===== src/rtl/elastic_arbiter_multiplexer_if.sv =====
// Handshake bundle for the elastic arbiter mux: N upstream channels in, one buffered stream out.
interface elastic_arbiter_multiplexer_if #(
  parameter int DATA_WIDTH           = 32,
  parameter int INPUT_NUM            = 4,
  parameter int INPUT_NUM_BIT_LENGTH = 2
);
  logic [INPUT_NUM-1:0][DATA_WIDTH-1:0] data_input;
  logic [INPUT_NUM-1:0]                 valid_input;
  logic [INPUT_NUM-1:0]                 stop_input;
  logic [DATA_WIDTH-1:0]                data_output;
  logic                                 valid_output;
  logic                                 stop_output;
  logic [INPUT_NUM_BIT_LENGTH-1:0]      output_index;
  logic [INPUT_NUM_BIT_LENGTH-1:0]      input_data_index;
  logic                                 arbitration_mode;

  modport slave (
    input  data_input, valid_input, stop_output, input_data_index, arbitration_mode,
    output stop_input, data_output, valid_output, output_index
  );

  modport master (
    output data_input, valid_input, stop_output, input_data_index, arbitration_mode,
    input  stop_input, data_output, valid_output, output_index
  );
endinterface


===== src/rtl/elastic_arbiter_multiplexer.sv =====
// N-input elastic mux: static or round-robin grant feeding a registered FIFO, so
// upstream stop never depends combinationally on downstream stop.
module elastic_arbiter_lane #(
  parameter int IW   = 2,
  parameter int LANE = 0
) (
  input  logic [IW-1:0] gnt_i,
  input  logic          gnt_vld_i,
  input  logic          full_i,
  output logic          stop_o
);
  assign stop_o = !(gnt_vld_i && (gnt_i == IW'(LANE)) && !full_i);
endmodule

module elastic_arbiter_multiplexer #(
  parameter int DATA_WIDTH           = 32,
  parameter int INPUT_NUM            = 4,
  parameter int INPUT_NUM_BIT_LENGTH = 2,
  parameter int BUFFER_DEPTH         = 2
) (
  input  logic                          clk,
  input  logic                          reset,
  elastic_arbiter_multiplexer_if.slave  bus
);
  localparam int IW = INPUT_NUM_BIT_LENGTH;
  localparam int PW = (BUFFER_DEPTH > 1) ? $clog2(BUFFER_DEPTH) : 1;
  localparam int CW = $clog2(BUFFER_DEPTH + 1);
  localparam logic [CW-1:0] DEPTH_C  = CW'(BUFFER_DEPTH);
  localparam logic [PW-1:0] LAST_PTR = PW'(BUFFER_DEPTH - 1);
  localparam logic [IW:0]   NUM_C    = (IW+1)'(INPUT_NUM);
  localparam logic [IW-1:0] LG_RST   = IW'(INPUT_NUM - 1);

  typedef struct packed {
    logic [IW-1:0]         idx;
    logic [DATA_WIDTH-1:0] data;
  } entry_t;

  entry_t                mem_q [BUFFER_DEPTH];
  logic [PW-1:0]         rd_ptr_q, rd_ptr_d, wr_ptr_q, wr_ptr_d;
  logic [CW-1:0]         count_q, count_d;
  logic [IW-1:0]         last_grant_q, last_grant_d;
  logic [IW-1:0]         rr_gnt, gnt;
  logic [IW:0]           cand;
  logic                  rr_vld, gnt_vld, full, push, pop, sel_vld;
  logic [DATA_WIDTH-1:0] sel_data;

  // Scan from farthest to nearest so the candidate right after last_grant wins.
  always_comb begin
    rr_gnt = '0;
    rr_vld = 1'b0;
    cand   = '0;
    for (int k = INPUT_NUM; k >= 1; k--) begin
      cand = {1'b0, last_grant_q} + (IW+1)'(k);
      if (cand >= NUM_C) cand = cand - NUM_C;
      if (bus.valid_input[cand[IW-1:0]]) begin
        rr_gnt = cand[IW-1:0];
        rr_vld = 1'b1;
      end
    end
  end

  assign gnt     = bus.arbitration_mode ? rr_gnt : bus.input_data_index;
  assign gnt_vld = bus.arbitration_mode ? rr_vld : ({1'b0, bus.input_data_index} < NUM_C);

  always_comb begin
    sel_vld  = 1'b0;
    sel_data = '0;
    for (int i = 0; i < INPUT_NUM; i++) begin
      if (gnt == IW'(i)) begin
        sel_vld  = bus.valid_input[i];
        sel_data = bus.data_input[i];
      end
    end
  end

  assign full = (count_q == DEPTH_C);
  assign push = gnt_vld && sel_vld && !full && !reset;
  assign pop  = bus.valid_output && !bus.stop_output;

  for (genvar i = 0; i < INPUT_NUM; i++) begin : g_lane
    elastic_arbiter_lane #(.IW(IW), .LANE(i)) u_lane (
      .gnt_i     (gnt),
      .gnt_vld_i (gnt_vld),
      .full_i    (full),
      .stop_o    (bus.stop_input[i])
    );
  end

  always_comb begin
    wr_ptr_d     = wr_ptr_q;
    rd_ptr_d     = rd_ptr_q;
    count_d      = count_q;
    last_grant_d = last_grant_q;
    if (push) begin
      wr_ptr_d = (wr_ptr_q == LAST_PTR) ? '0 : wr_ptr_q + 1'b1;
      if (bus.arbitration_mode) last_grant_d = gnt;
    end
    if (pop) rd_ptr_d = (rd_ptr_q == LAST_PTR) ? '0 : rd_ptr_q + 1'b1;
    case ({push, pop})
      2'b10:   count_d = count_q + 1'b1;
      2'b01:   count_d = count_q - 1'b1;
      default: count_d = count_q;
    endcase
  end

  always_ff @(posedge clk) begin
    if (reset) begin
      rd_ptr_q     <= '0;
      wr_ptr_q     <= '0;
      count_q      <= '0;
      last_grant_q <= LG_RST;
      for (int i = 0; i < BUFFER_DEPTH; i++) mem_q[i] <= '0;
    end else begin
      rd_ptr_q     <= rd_ptr_d;
      wr_ptr_q     <= wr_ptr_d;
      count_q      <= count_d;
      last_grant_q <= last_grant_d;
      if (push) mem_q[wr_ptr_q] <= '{idx: gnt, data: sel_data};
    end
  end

  assign bus.valid_output = (count_q != '0);
  assign bus.data_output  = mem_q[rd_ptr_q].data;
  assign bus.output_index = mem_q[rd_ptr_q].idx;
endmodule

===== src/flat_wrapper.sv =====
// flat-port wrapper written by rule: the top's interface ports become plain ports
module elastic_arbiter_multiplexer_flat 
#(
  parameter int DATA_WIDTH           = 32,
  parameter int INPUT_NUM            = 4,
  parameter int INPUT_NUM_BIT_LENGTH = 2,
  parameter int BUFFER_DEPTH         = 2
)
  (clk, reset, bus_data_input, bus_valid_input, bus_stop_output, bus_input_data_index, bus_arbitration_mode, bus_stop_input, bus_data_output, bus_valid_output, bus_output_index);
  elastic_arbiter_multiplexer_if #(.DATA_WIDTH(DATA_WIDTH), .INPUT_NUM(INPUT_NUM), .INPUT_NUM_BIT_LENGTH(INPUT_NUM_BIT_LENGTH)) bus_i ();
  input  logic clk;
  input  logic reset;
  input wire logic [$bits(bus_i.data_input)-1:0] bus_data_input;
  input wire logic [$bits(bus_i.valid_input)-1:0] bus_valid_input;
  input wire logic [$bits(bus_i.stop_output)-1:0] bus_stop_output;
  input wire logic [$bits(bus_i.input_data_index)-1:0] bus_input_data_index;
  input wire logic [$bits(bus_i.arbitration_mode)-1:0] bus_arbitration_mode;
  output wire logic [$bits(bus_i.stop_input)-1:0] bus_stop_input;
  output wire logic [$bits(bus_i.data_output)-1:0] bus_data_output;
  output wire logic [$bits(bus_i.valid_output)-1:0] bus_valid_output;
  output wire logic [$bits(bus_i.output_index)-1:0] bus_output_index;
  assign bus_i.data_input = bus_data_input;
  assign bus_i.valid_input = bus_valid_input;
  assign bus_i.stop_output = bus_stop_output;
  assign bus_i.input_data_index = bus_input_data_index;
  assign bus_i.arbitration_mode = bus_arbitration_mode;
  assign bus_stop_input = bus_i.stop_input;
  assign bus_data_output = bus_i.data_output;
  assign bus_valid_output = bus_i.valid_output;
  assign bus_output_index = bus_i.output_index;
  elastic_arbiter_multiplexer #(.DATA_WIDTH(DATA_WIDTH), .INPUT_NUM(INPUT_NUM), .INPUT_NUM_BIT_LENGTH(INPUT_NUM_BIT_LENGTH), .BUFFER_DEPTH(BUFFER_DEPTH)) u_core (.clk(clk), .reset(reset), .bus(bus_i));
endmodule

===== config.mk =====
export PLATFORM = asap7
export DESIGN_NAME = elastic_arbiter_multiplexer_flat
export DESIGN_NICKNAME = d
export VERILOG_FILES = /design/src/rtl/elastic_arbiter_multiplexer_if.sv /design/src/rtl/elastic_arbiter_multiplexer.sv /design/src/flat_wrapper.sv
export SDC_FILE = /design/constraint.sdc
export NUM_CORES = 1
export LEC_CHECK = 0
export BUFFER_PORTS_ARGS = -buffer_cell BUFx4_ASAP7_75t_R
export CAP_MARGIN = 10
export CORE_MARGIN = 3
export CORE_UTILIZATION = 45
export CORNER = WC
export CTS_BUF_LIST = BUFx16f_ASAP7_75t_R
export DETAILED_ROUTE_END_ITERATION = 8
export GPL_ROUTABILITY_DRIVEN = 0
export GPL_TIMING_DRIVEN = 1
export HOLD_SLACK_MARGIN = 3.0
export PLACE_DENSITY = 0.72
export SLEW_MARGIN = 5
export SYNTH_ARGS = -nofsm -noshare
export SYNTH_HDL_FRONTEND = slang
export SYNTH_SLANG_ARGS = --single-unit

===== constraint.sdc =====
# times in ps, capacitances in fF
create_clock -name clk -period 1380 [get_ports clk]
set_input_delay 69 -clock clk [delete_from_list [all_inputs] [get_ports clk]]
set_output_delay 69 -clock clk [all_outputs]
set_load 0.5 [all_outputs]

==> flow_summary.rst, run 1 <==
.. list-table::
   :header-rows: 1

   * - Metric
     - Value
   * - Area of the core
     - around 160 sq um
   * - Die Area
     - ~360 sq um
   * - Routed vias
     - approximately 5800
   * - P&R area growth vs syn
     - 25.6%
   * - Vias/cell
     - 6.95
   * - Largest net degree at the start of global routing
     - 68
   * - Peak fanout along the critical path
     - 67
   * - Final ANT Viol Nets
     - 0
   * - Dominant register cell in the synthesized netlist
     - DFFHQNx1_ASAP7_75t_R
   * - Utilization after layout
     - a little under 60%
   * - Post-synthesis sequential area ratio
     - 28.9%
   * - Startpoint of the lowest-slack register-to-register path
     - u_core.last_grant_q[0]
   * - Class of the tightest hold or removal check
     - in2reg
   * - GRT Overall Usage
     - between 6 and 7%
   * - Number of port buffers
     - between 150 and 200
   * - Leakage power figure
     - around 1300 nW
   * - Tmin final
     - slightly below 900 ps
   * - Total wirelength of the detailed-routed design
     - just under 2000 microns
   * - Most used standard cells in the synthesized netlist
     - AO21x1_ASAP7_75t_R (89), DFFHQNx1_ASAP7_75t_R (75), AND2x2_ASAP7_75t_R (71), OA21x2_ASAP7_75t_R (71), NOR3x1_ASAP7_75t_R (65)
   * - Type of element capturing the critical path
     - flop
   * - Outcome
     - finished clean
   * - Power Total
     - between 0.2 and 0.25 mW
   * - Yosys top cell area share
     - between 20 and 30%
   * - Number of I/O pins
     - approximately 180
   * - Cells along the critical path
     - AND3x1 > OR3x1 > OAI21x1 > BUFx2 > OR4x1 > AND4x1 > BUFx5 > NOR3x1 > AO21x1
   * - Cell depth of the worst min-delay path
     - 3
   * - Required time reported for the critical path endpoint
     - roughly 1400 ps
   * - Category of the worst setup path launch point
     - flop
   * - H-Tree Level Count
     - 3
   * - Final worst-path cycle share
     - a little over three fifths
   * - Setup slack at placement
     - roughly 530 ps
   * - CTS tree
     - done
   * - Count of maximum capacitance violations
     - 0
   * - Total area of sequential cells
     - approximately 22 sq um
   * - Chip width
     - 19.0 microns
   * - Worst Path Class, Setup
     - reg2reg
   * - Unrepaired setup endpoints after global routing
     - false
   * - Ant diodes
     - 0
   * - Worst-case clock skew
     - between 4 and 5 ps
   * - Initial Utilization
     - between 40% and 50%
   * - Worst min-delay path endpoint
     - u_core.count_q[1]
   * - Std cell rows
     - 47
   * - Number of setup buffers added after CTS
     - 0
   * - Delay-heaviest family, CP
     - simple AND/OR/NAND/NOR gates
   * - Count of TritonRoute iterations in the first routing pass
     - 4
   * - Hold WS
     - roughly 54 ps
   * - Number of global-route vias before repair
     - about 5600
   * - Clock root buffer master
     - BUFx16f_ASAP7_75t_R
   * - Reg-to-reg slack, setup
     - 507 ps
   * - Worst Hold Launch
     - bus_stop_output
   * - Most frequently used cell type in the post-synthesis netlist
     - AO21x1_ASAP7_75t_R
   * - FFs w/ async S/R, synth
     - 0%
   * - Number of DRC violations after detailed-routing iteration 0
     - around 220
   * - Cell type with the highest aggregate area in the netlist
     - DFFHQNx1_ASAP7_75t_R
   * - TritonCTS buffer count
     - 9
   * - Synth warn
     - 1
   * - Post-DP HPWL
     - between 1500 and 2000 microns
   * - Post-synth net total
     - 745
   * - Final hold violation count
     - 0
   * - Number of instances in the synthesized netlist
     - a little over 600
   * - CP bufs+invs
     - 2
   * - Average detailed-routed wire length per instance
     - roughly 2.4 microns
   * - Fmax
     - around 1100 MHz
   * - Cell Area, Synth
     - 75.6 sq um
   * - Global-route wire length before repair
     - a little under 3000 microns
   * - Number of buffers inserted by hold repair at cts
     - 0
   * - Slew at the pin with the worst max-slew slack
     - between 200 and 300 ps
   * - Final number of setup-violating endpoints
     - 0
   * - Worst Path Arrival
     - between 900 and 1000 ps
   * - Slowest cell on crit path
     - BUFx2_ASAP7_75t_R
   * - Post-synthesis area per instance
     - ~0.12 sq um
   * - Worst reg2reg path endpoint
     - u_core.mem_q[0][31]
   * - Fill cell total of the finished layout
     - 861
   * - Minimum setup slack in the final design
     - around 510 ps
   * - Worst IR drop on VDD
     - between 0.8 and 0.9 mV
   * - Total power divided by cell area
     - 2340 nW/um^2
   * - Max-slew headroom
     - 14.5%
   * - Total Negative Setup Slacks
     - 0 ps
   * - Residual DRC
     - 0
   * - Clk Latency, worst-skew pair
     - around 65 ps
   * - Clock Sink Count
     - 75
   * - Number of instances resized during post-cts repair
     - 0
   * - Maximum count of clock buffers along a single path
     - 2
   * - Fin. max-slew vios
     - 0
   * - Combined area of the multi-input logic cells
     - 46.2 sq um
   * - Number of different library cells in the post-synthesis netlist
     - 29
   * - Overflow after GRT
     - 0
   * - Post-layout net count
     - around 880
   * - Die outline height
     - ~19 microns
   * - Path depth of the worst reg2reg path
     - 9
   * - CTS clk-pin slew, worst paths
     - ~15 ps
   * - Flop and latch count out of synthesis
     - between 70 and 80
   * - CP peak stage delay
     - about 150 ps
   * - Share of layout cells above drive strength 1
     - between 40% and 50%
   * - Top area cells in the synthesized netlist
     - DFFHQNx1_ASAP7_75t_R (29%), NOR3x1_ASAP7_75t_R (14%), AO21x1_ASAP7_75t_R (10%)
-- tightest hold or removal path, cell delays in order --
cell,delay [ps]
BUFx4_ASAP7_75t_R,29
NAND3x1_ASAP7_75t_R,12
AND4x1_ASAP7_75t_R,25
-- routing by layer --
metal	vias to the layer above	global-route usage (%)	wire length [microns]
M7	-	0	0
M6	0	0	0
M5	0	4.77	226
M4	117	4.33	272
M3	334	11.2	813
M2	3008	11.9	671
M1	2361	-	-
-- how the worst max path moves through the flow --
stage | start | end | slack [ps] | depth (start not counted)
3_5_place_dp | bus_valid_input[1] | u_core.mem_q[1][22] | 533 | 10
4_1_cts | u_core.last_grant_q[0] | u_core.mem_q[1][22] | 537 | 9
2_1_floorplan | u_core.last_grant_q[0] | u_core.wr_ptr_q | 883 | 8
3_3_place_gp | bus_valid_input[1] | u_core.mem_q[1][21] | 553 | 10
6_report | u_core.last_grant_q[0] | u_core.mem_q[0][31] | 507 | 9
5_1_grt | u_core.last_grant_q[0] | u_core.mem_q[0][31] | 461 | 9
-- cells by family (layout without fill, tap and decap cells) --
group | count (synthesis) | in the layout | share of synthesized area (%)
buffers and inverters | 106 | 243 | 9.97
AND/OR/NAND/NOR | 205 | 205 | 30.2
AO/OA/AOI/OAI | 217 | 217 | 30.1
XOR/XNOR | 4 | 4 | 0.849
flip-flops | 75 | 75 | 28.9
-- registers in the layout, summed over array words and instances, names as in the netlist, named ones only --
name / flops
u_core.mem_q: 68
u_core.count_q: 2
u_core.last_grant_q: 2
u_core.wr_ptr_q: 1
u_core.rd_ptr_q: 1
-- power by group --
group | internal [mW] | total [mW] | switching, mW
combinational | 0.0547 | 0.0892 | 0.0334
clock | 0.0397 | 0.0608 | 0.0211
sequential | 0.0641 | 0.0726 | 0.00828
total | 0.159 | 0.223 | 0.0628
-- stage by stage --
stage	area [sq um]	std cells
after global placement	91.4	822
after CTS	95.0	838
after floorplan	75.6	607
final	95.0	838
after detailed placement	91.4	822
after global routing	95.0	838
-- placed cells by master (no fill, tap or decap), drive strengths merged --
cell	count
AND2	71
AND3	3
AND4	3
AO21	99
AO221	35
AOI21	1
AOI211	1
BUF	193
DFFHQN	75
INV	50
NAND2	42
NAND3	1
NOR2	5
NOR3	65
OA21	71
OA211	2
OA31	1
OAI21	7
OR2	4
OR3	9
OR4	2
XNOR2	3
XOR2	1
-- layout make-up --
cell class	count	share of cell area (%)
Multi-Input combinational cell	426	48.6
Sequential cell	75	23.1
Timing Repair Buffer	183	19.6
Clock buffer	10	3.38
Tap cell	94	2.89
Inverter	44	2.04
Clock inverter	6	0.384
Power figures use the tool's default switching activity.
==> inputs of run 2 (changes only) <==
- PLACE_DENSITY: 0.72 -> 0.74
- clock period: 1380 -> 747 ps (I/O delays scaled with it)
==> run 2 against run 1 <==
Cell count is 0.48% higher. Global-route usage increased by 0.051 points. Largest power group unchanged. Count of clock-buffer cells in the layout shrank 1. Utilization hardly changed. Non-clock buffer count grew 4. Critical path type unchanged. Clock power is 74% higher. Power increased by 82%. Worst hold slack worse by 29 ps. Fmax rose by 43%. First-iteration DRC count shrank 27%. Register-to-register slack lost 370 ps. Flip-flop and latch count unchanged.
==> flow_summary.rst, run 2 (synthesized netlist as in run 1, its figures left out) <==
.. list-table::
   :header-rows: 1

   * - Metric
     - Value
   * - Area of the core
     - 164 sq um (unchanged)
   * - Flip-flop count of the largest register after layout
     - 68 (unchanged)
   * - Number of DRC violations after detailed-routing iteration 0
     - 156 (-27%)
   * - P&R area growth vs syn
     - 25.7% (about the same)
   * - Outcome
     - finished clean
   * - Commonest non-fill, non-tap cell in the layout
     - BUFx4_ASAP7_75t_R
   * - Post-DP HPWL
     - 1590 microns (+1.3%)
   * - Clk Latency, worst-skew pair
     - 65 ps (about the same)
   * - Total wirelength of the detailed-routed design
     - 1980 microns (-0.10%)
   * - Ant diodes
     - 0 (unchanged)
   * - Routing usage on M4
     - 5.02% (+0.69 points)
   * - Type of element capturing the critical path
     - flop
   * - Number of buffers inserted by hold repair at cts
     - 0 (unchanged)
   * - Vias/cell
     - 6.89 (-0.75%)
   * - GRT M2 Usage
     - 12.0% (+0.099 points)
   * - Commonest cells after routing, fill and taps aside
     - BUFx4_ASAP7_75t_R (175), AO21x1_ASAP7_75t_R (88), DFFHQNx1_ASAP7_75t_R (74), OA21x2_ASAP7_75t_R (71), AND2x2_ASAP7_75t_R (71)
   * - Largest registers ranked by flip-flop count
     - u_core.mem_q (68), u_core.count_q (2), u_core.last_grant_q (2)
   * - Worst Path Class, Setup
     - reg2reg
   * - Count of maximum capacitance violations
     - 0 (unchanged)
   * - Number of instances resized during post-cts repair
     - 0 (unchanged)
   * - Largest net degree at the start of global routing
     - 67 (-1.5%)
   * - Max-slew headroom
     - 11.7% (-2.8 points)
   * - Required time reported for the critical path endpoint
     - 803 ps (-632 ps)
   * - Leakage power figure
     - 1250 nW (about the same)
   * - Number of I/O pins
     - 177 (unchanged)
   * - Post-layout net count
     - 881 (+0.46%)
   * - Maximum count of clock buffers along a single path
     - 2 (unchanged)
   * - Std cell rows
     - 47 (unchanged)
   * - Clock Sink Count
     - 75 (unchanged)
   * - CTS clk-pin slew, worst paths
     - 16 ps (about the same)
   * - Count of TritonRoute iterations in the first routing pass
     - 4 (unchanged)
   * - Overflow after GRT
     - 0 (unchanged)
   * - Final ANT Viol Nets
     - 0 (unchanged)
   * - Number of global-route vias before repair
     - 5661 (+1.4%)
   * - Final hold violation count
     - 0 (unchanged)
   * - Peak fanout along the critical path
     - 46 (-31%)
   * - Total Negative Setup Slacks
     - 0 ps (unchanged)
   * - Fin. max-slew vios
     - 0 (unchanged)
   * - Share of layout cells above drive strength 1
     - 49.2% (+0.14 points)
   * - Number of setup buffers added after CTS
     - 0 (unchanged)
   * - Largest reg by FF count
     - u_core.mem_q
   * - Chip width
     - 19.0 microns (unchanged)
   * - H-Tree Level Count
     - 3 (unchanged)
   * - Worst Path Arrival
     - 668 ps (-260 ps)
   * - Category of the worst setup path launch point
     - flop
   * - Tmin final
     - 612 ps (-261 ps)
   * - Worst-case clock skew
     - 5.16 ps (+0.503 ps)
   * - Fmax
     - 1630 MHz (+43%)
   * - TritonCTS buffer count
     - 9 (unchanged)
   * - Average detailed-routed wire length per instance
     - 2.35 microns (-0.58%)
   * - Highest-utilization routing layer at the global route stage
     - M2
   * - Routed vias
     - 5804 (-0.27%)
   * - Fill cell total of the finished layout
     - 871 (+1.2%)
   * - Unrepaired setup endpoints after global routing
     - false
   * - Number of port buffers
     - 176 (unchanged)
   * - Global-route wire length before repair
     - 3000 microns (+1.0%)
   * - Worst IR drop on VDD
     - 2.07 mV (+150%)
   * - Residual DRC
     - 0 (unchanged)
   * - Final worst-path cycle share
     - 81.9% (+19 points)
   * - Total power divided by cell area
     - 4250 nW/um^2 (+81%)
   * - Final number of setup-violating endpoints
     - 0 (unchanged)
   * - Slew at the pin with the worst max-slew slack
     - 283 ps (+9.01 ps)
   * - Die Area
     - 359 sq um (unchanged)
   * - Clock root buffer master
     - BUFx16f_ASAP7_75t_R
   * - Initial Utilization
     - 46.1% (unchanged)
   * - GRT Overall Usage
     - 6.52% (+0.051 points)
   * - Class of the tightest hold or removal check
     - in2reg
   * - CTS tree
     - done
   * - Hold WS
     - 24.4 ps (-29.4 ps)
   * - Die outline height
     - 19.0 microns (unchanged)
   * - GR M3 Demand/Resource
     - 11.1% (-0.049 points)
## run 2: changes by cell type in the layout (fill, tap and decap cells not counted)
cell	before	now
INVx3_ASAP7_75t_R	1	3
BUFx16f_ASAP7_75t_R	10	9
BUFx3_ASAP7_75t_R	0	5
INVx2_ASAP7_75t_R	6	4
BUFx5_ASAP7_75t_R	4	3
INVx1_ASAP7_75t_R	43	44
## run 2: cell type report
class / instances / area (sq um) / share of cell area (%)
clock buffers: 9 / 2.89 / 3.04
clock inverters: 7 / 0.437 / 0.460
inverters: 44 / 1.94 / 2.04
multi-input cells: 426 / 46.2 / 48.6
flip-flops and latches: 75 / 21.9 / 23.0
well taps: 94 / 2.74 / 2.88
repair buffers: 187 / 18.9 / 19.9
## run 2: critical path, cell delays in order (launching register included)
cell and delay [ps]:
DFFHQNx1_ASAP7_75t_R 101, AO221x1_ASAP7_75t_R 75, AO21x2_ASAP7_75t_R 57, AO221x1_ASAP7_75t_R 61
AND4x1_ASAP7_75t_R 54, BUFx3_ASAP7_75t_R 110, NOR3x1_ASAP7_75t_R 68, AO21x2_ASAP7_75t_R 49
## run 2: through the flow
stage / cell area [sq um] / instances / worst slack [ps] / total power [mW] / utilization, %
after global placement: 91.7 / 826 / 164 / 0.301 / 56.0
after global routing: 95.0 / 842 / 113 / 0.419 / 58.0
after floorplan: 75.6 / 607 / 250 / 0.248 / -
after CTS: 95.0 / 842 / 131 / 0.408 / 58.0
after detailed placement: 91.7 / 826 / 153 / 0.304 / 56.0
final: 95.0 / 842 / 135 / 0.404 / 58.0
## run 2: worst paths after layout
kind,endpoint,cells after the start,slack (ps),startpoint
worst min-delay path,u_core.count_q[1],3,24,bus_stop_output
worst max register to register,u_core.mem_q[1][18],7,135,u_core.last_grant_q[0]
worst max-delay path,u_core.mem_q[1][18],7,135,u_core.last_grant_q[0]
worst min register to register,u_core.mem_q[1][32],2,96,u_core.mem_q[1][32]
## run 2: power breakdown
part	total (mW)	internal (mW)	switching, mW
clock network	0.106	0.0667	0.0389
logic	0.163	0.101	0.0609
registers	0.135	0.118	0.0165
total	0.404	0.287	0.116
## run 2: per-layer routing
| layer | up-vias | wire [microns] |
|---|---|---|
| M1 | 2369 | - |
| M2 | 2994 | 658 |
| M3 | 335 | 801 |
| M4 | 102 | 314 |
| M5 | 4 | 207 |
| M6 | 0 | 0 |
| M7 | - | 0 |
==> inputs of run 3 (changes only) <==
- clock period: 747 -> 510 ps (I/O delays scaled with it)
==> run 3 against run 2 <==
Clock power grew 46%. Sequential share of layout area shrank 0.64 points. Register-to-register slack lost 130 ps. Non-clock buffer count grew 18. Die area is the same.
==> flow_summary.rst, run 3 (synthesized netlist as in run 1, its figures left out) <==
.. list-table::
   :header-rows: 1

   * - Metric
     - Value
   * - Overflow after GRT
     - 0 (unchanged)
   * - Std cell rows
     - 47 (unchanged)
   * - CP bufs+invs
     - 1 (unchanged)
   * - Minimum setup slack in the final design
     - 5.14 ps (-130 ps)
   * - Vias/cell
     - 6.93 (+0.49%)
   * - Die outline height
     - 19.0 microns (unchanged)
   * - Routed vias
     - 5957 (+2.6%)
   * - Setup slack at placement
     - -22.0 ps (-175 ps)
   * - Number of I/O pins
     - 177 (unchanged)
   * - Die Area
     - 359 sq um (unchanged)
   * - Final hold violation count
     - 0 (unchanged)
   * - Residual DRC
     - 0 (unchanged)
   * - Count of maximum capacitance violations
     - 0 (unchanged)
   * - CP peak stage delay
     - 97 ps (-14 ps)
   * - Clk Latency, worst-skew pair
     - 66 ps (about the same)
   * - Max-slew headroom
     - 29.9% (+18 points)
   * - Delay-heaviest family, CP
     - simple AND/OR/NAND/NOR gates
   * - Global-route wire length before repair
     - 3080 microns (+2.8%)
   * - Largest net degree at the start of global routing
     - 63 (-6.0%)
   * - Total wirelength of the detailed-routed design
     - 2030 microns (+2.3%)
   * - Leakage power figure
     - 1320 nW (+5.9%)
   * - Ant diodes
     - 0 (unchanged)
   * - Class of the tightest hold or removal check
     - in2reg
   * - Peak fanout along the critical path
     - 26 (-43%)
   * - Worst Path Class, Setup
     - reg2reg
   * - Unrepaired setup endpoints after global routing
     - true
   * - Maximum count of clock buffers along a single path
     - 2 (unchanged)
   * - Worst Path Arrival
     - 561 ps (-107 ps)
   * - Outcome
     - finished clean
   * - Commonest cells after routing, fill and taps aside
     - BUFx4_ASAP7_75t_R (176), AO21x1_ASAP7_75t_R (88), DFFHQNx1_ASAP7_75t_R (74), OA21x2_ASAP7_75t_R (71), AND2x2_ASAP7_75t_R (71)
   * - Initial Utilization
     - 46.1% (unchanged)
   * - M4 Routed Length
     - 332 microns (+5.7%)
   * - Slew at the pin with the worst max-slew slack
     - 224 ps (-58.1 ps)
   * - Clock root buffer master
     - BUFx16f_ASAP7_75t_R
   * - Clock Sink Count
     - 75 (unchanged)
   * - Cell total after placement
     - 835 (+1.1%)
   * - Slowest cell on crit path
     - DFFHQNx1_ASAP7_75t_R
   * - Commonest non-fill, non-tap cell in the layout
     - BUFx4_ASAP7_75t_R
   * - Number of port buffers
     - 176 (unchanged)
   * - Share of layout cells above drive strength 1
     - 50.7% (+1.5 points)
   * - CTS tree
     - done
   * - Final number of setup-violating endpoints
     - 0 (unchanged)
   * - Fmax
     - 1980 MHz (+21%)
   * - Flip-flop count of the largest register after layout
     - 68 (unchanged)
   * - Post-DP HPWL
     - 1630 microns (+2.5%)
   * - Post-layout net count
     - 899 (+2.0%)
   * - CTS clk-pin slew, worst paths
     - 16 ps (about the same)
   * - Utilization after layout
     - 59.7% (+1.6 points)
   * - Number of DRC violations after detailed-routing iteration 0
     - 200 (+28%)
   * - Largest registers ranked by flip-flop count
     - u_core.mem_q (68), u_core.count_q (2), u_core.last_grant_q (2)
   * - Wire length on M2
     - 656 microns (-0.30%)
   * - Final ANT Viol Nets
     - 0 (unchanged)
   * - Chip width
     - 19.0 microns (unchanged)
   * - Area of the core
     - 164 sq um (unchanged)
   * - Count of TritonRoute iterations in the first routing pass
     - 4 (unchanged)
   * - Average detailed-routed wire length per instance
     - 2.36 microns (+0.13%)
   * - Worst IR drop on VDD
     - 2.00 mV (-3.7%)
   * - WL M3
     - 833 microns (+4.0%)
   * - TritonCTS buffer count
     - 9 (unchanged)
   * - GRT Overall Usage
     - 6.70% (+0.19 points)
   * - Fin. max-slew vios
     - 0 (unchanged)
   * - Total power divided by cell area
     - 6150 nW/um^2 (+45%)
   * - Power Total
     - 0.601 mW (+49%)
   * - Required time reported for the critical path endpoint
     - 566 ps (-237 ps)
   * - H-Tree Level Count
     - 3 (unchanged)
   * - Largest reg by FF count
     - u_core.mem_q
   * - Fill cell total of the finished layout
     - 900 (+3.3%)
   * - Number of global-route vias before repair
     - 5832 (+3.0%)
   * - Type of element capturing the critical path
     - flop
   * - Tmin final
     - 505 ps (-107 ps)
   * - Cells along the critical path
     - AND3x1 > OR3x1 > OAI21x1 > AO221x1 > AND4x2 > BUFx10 > NOR3x1 > AO21x1
   * - Non-Filler Instances
     - 860 (+2.1%)
   * - Category of the worst setup path launch point
     - flop
   * - Worst-case clock skew
     - 5.22 ps (+0.0658 ps)
   * - P&R area growth vs syn
     - 29.3%
   * - Final worst-path cycle share
     - 99.0% (+17 points)
run 3: per-layer routing:
| layer | track usage [%] | up-vias | share of wire (%) |
|---|---|---|---|
| M2 | 11.9 | 3105 | 32 |
| M5 | 4.19 | 0 | 10 |
| M1 | - | 2405 | - |
| M6 | 0 | 0 | 0 |
| M4 | 5.35 | 106 | 16 |
| M7 | 0 | - | 0 |
| M3 | 11.9 | 341 | 41 |
run 3: through the flow:
stage          setup TNS [ps]  area, sq um  hold slack, ps
2_1_floorplan               0         75.6            42.4
3_3_place_gp            -43.8         92.9            77.2
3_5_place_dp             -372         92.9            80.0
4_1_cts                     0         96.9            8.89
5_1_grt                  -109         97.7            9.59
6_report                    0         97.7            10.3
run 3: path summary, 6_finish.rpt:
path / start / end / slack (ps) / depth (start not counted)
min: bus_stop_output / u_core.count_q[1] / 10 / 3
min reg2reg: u_core.mem_q[1][32] / u_core.mem_q[1][32] / 95 / 2
max: u_core.last_grant_q[0] / u_core.mem_q[0][19] / 5 / 8
max reg2reg: u_core.last_grant_q[0] / u_core.mem_q[0][19] / 5 / 8
run 3: area by class of cell:
cell class	instances	area [sq um]	area share, %
sequential	75	21.9	22.4
clock buffer	9	2.89	2.95
inverter	44	1.94	1.98
multi-input combinational	426	46.3	47.4
tap	94	2.74	2.80
timing repair buffer	205	21.5	22.0
clock inverter	7	0.437	0.448
run 3: what timing repair did:
item / in CTS / in global routing
setup buffers: 1 / 7
gates cloned: 1 / 0
endpoints found under the setup margin: 57 / 68
hold buffers: 0 / 0
pin swaps: 1 / 5
resized for setup: 16 / 7
run 3: worst reg2reg max path: stages (launching register included):
cell                  delay [ps]
DFFHQNx1_ASAP7_75t_R          97
AND3x1_ASAP7_75t_R            40
OR3x1_ASAP7_75t_R             56
OAI21x1_ASAP7_75t_R           33
AO221x1_ASAP7_75t_R           56
AND4x2_ASAP7_75t_R            74
BUFx10_ASAP7_75t_R            55
NOR3x1_ASAP7_75t_R            43
AO21x1_ASAP7_75t_R            42
run 3: power by group:
part | switching, mW | internal, mW | total [mW]
combinational | 0.0965 | 0.156 | 0.253
sequential | 0.0192 | 0.173 | 0.193
clock | 0.0573 | 0.0978 | 0.155
total | 0.173 | 0.427 | 0.601
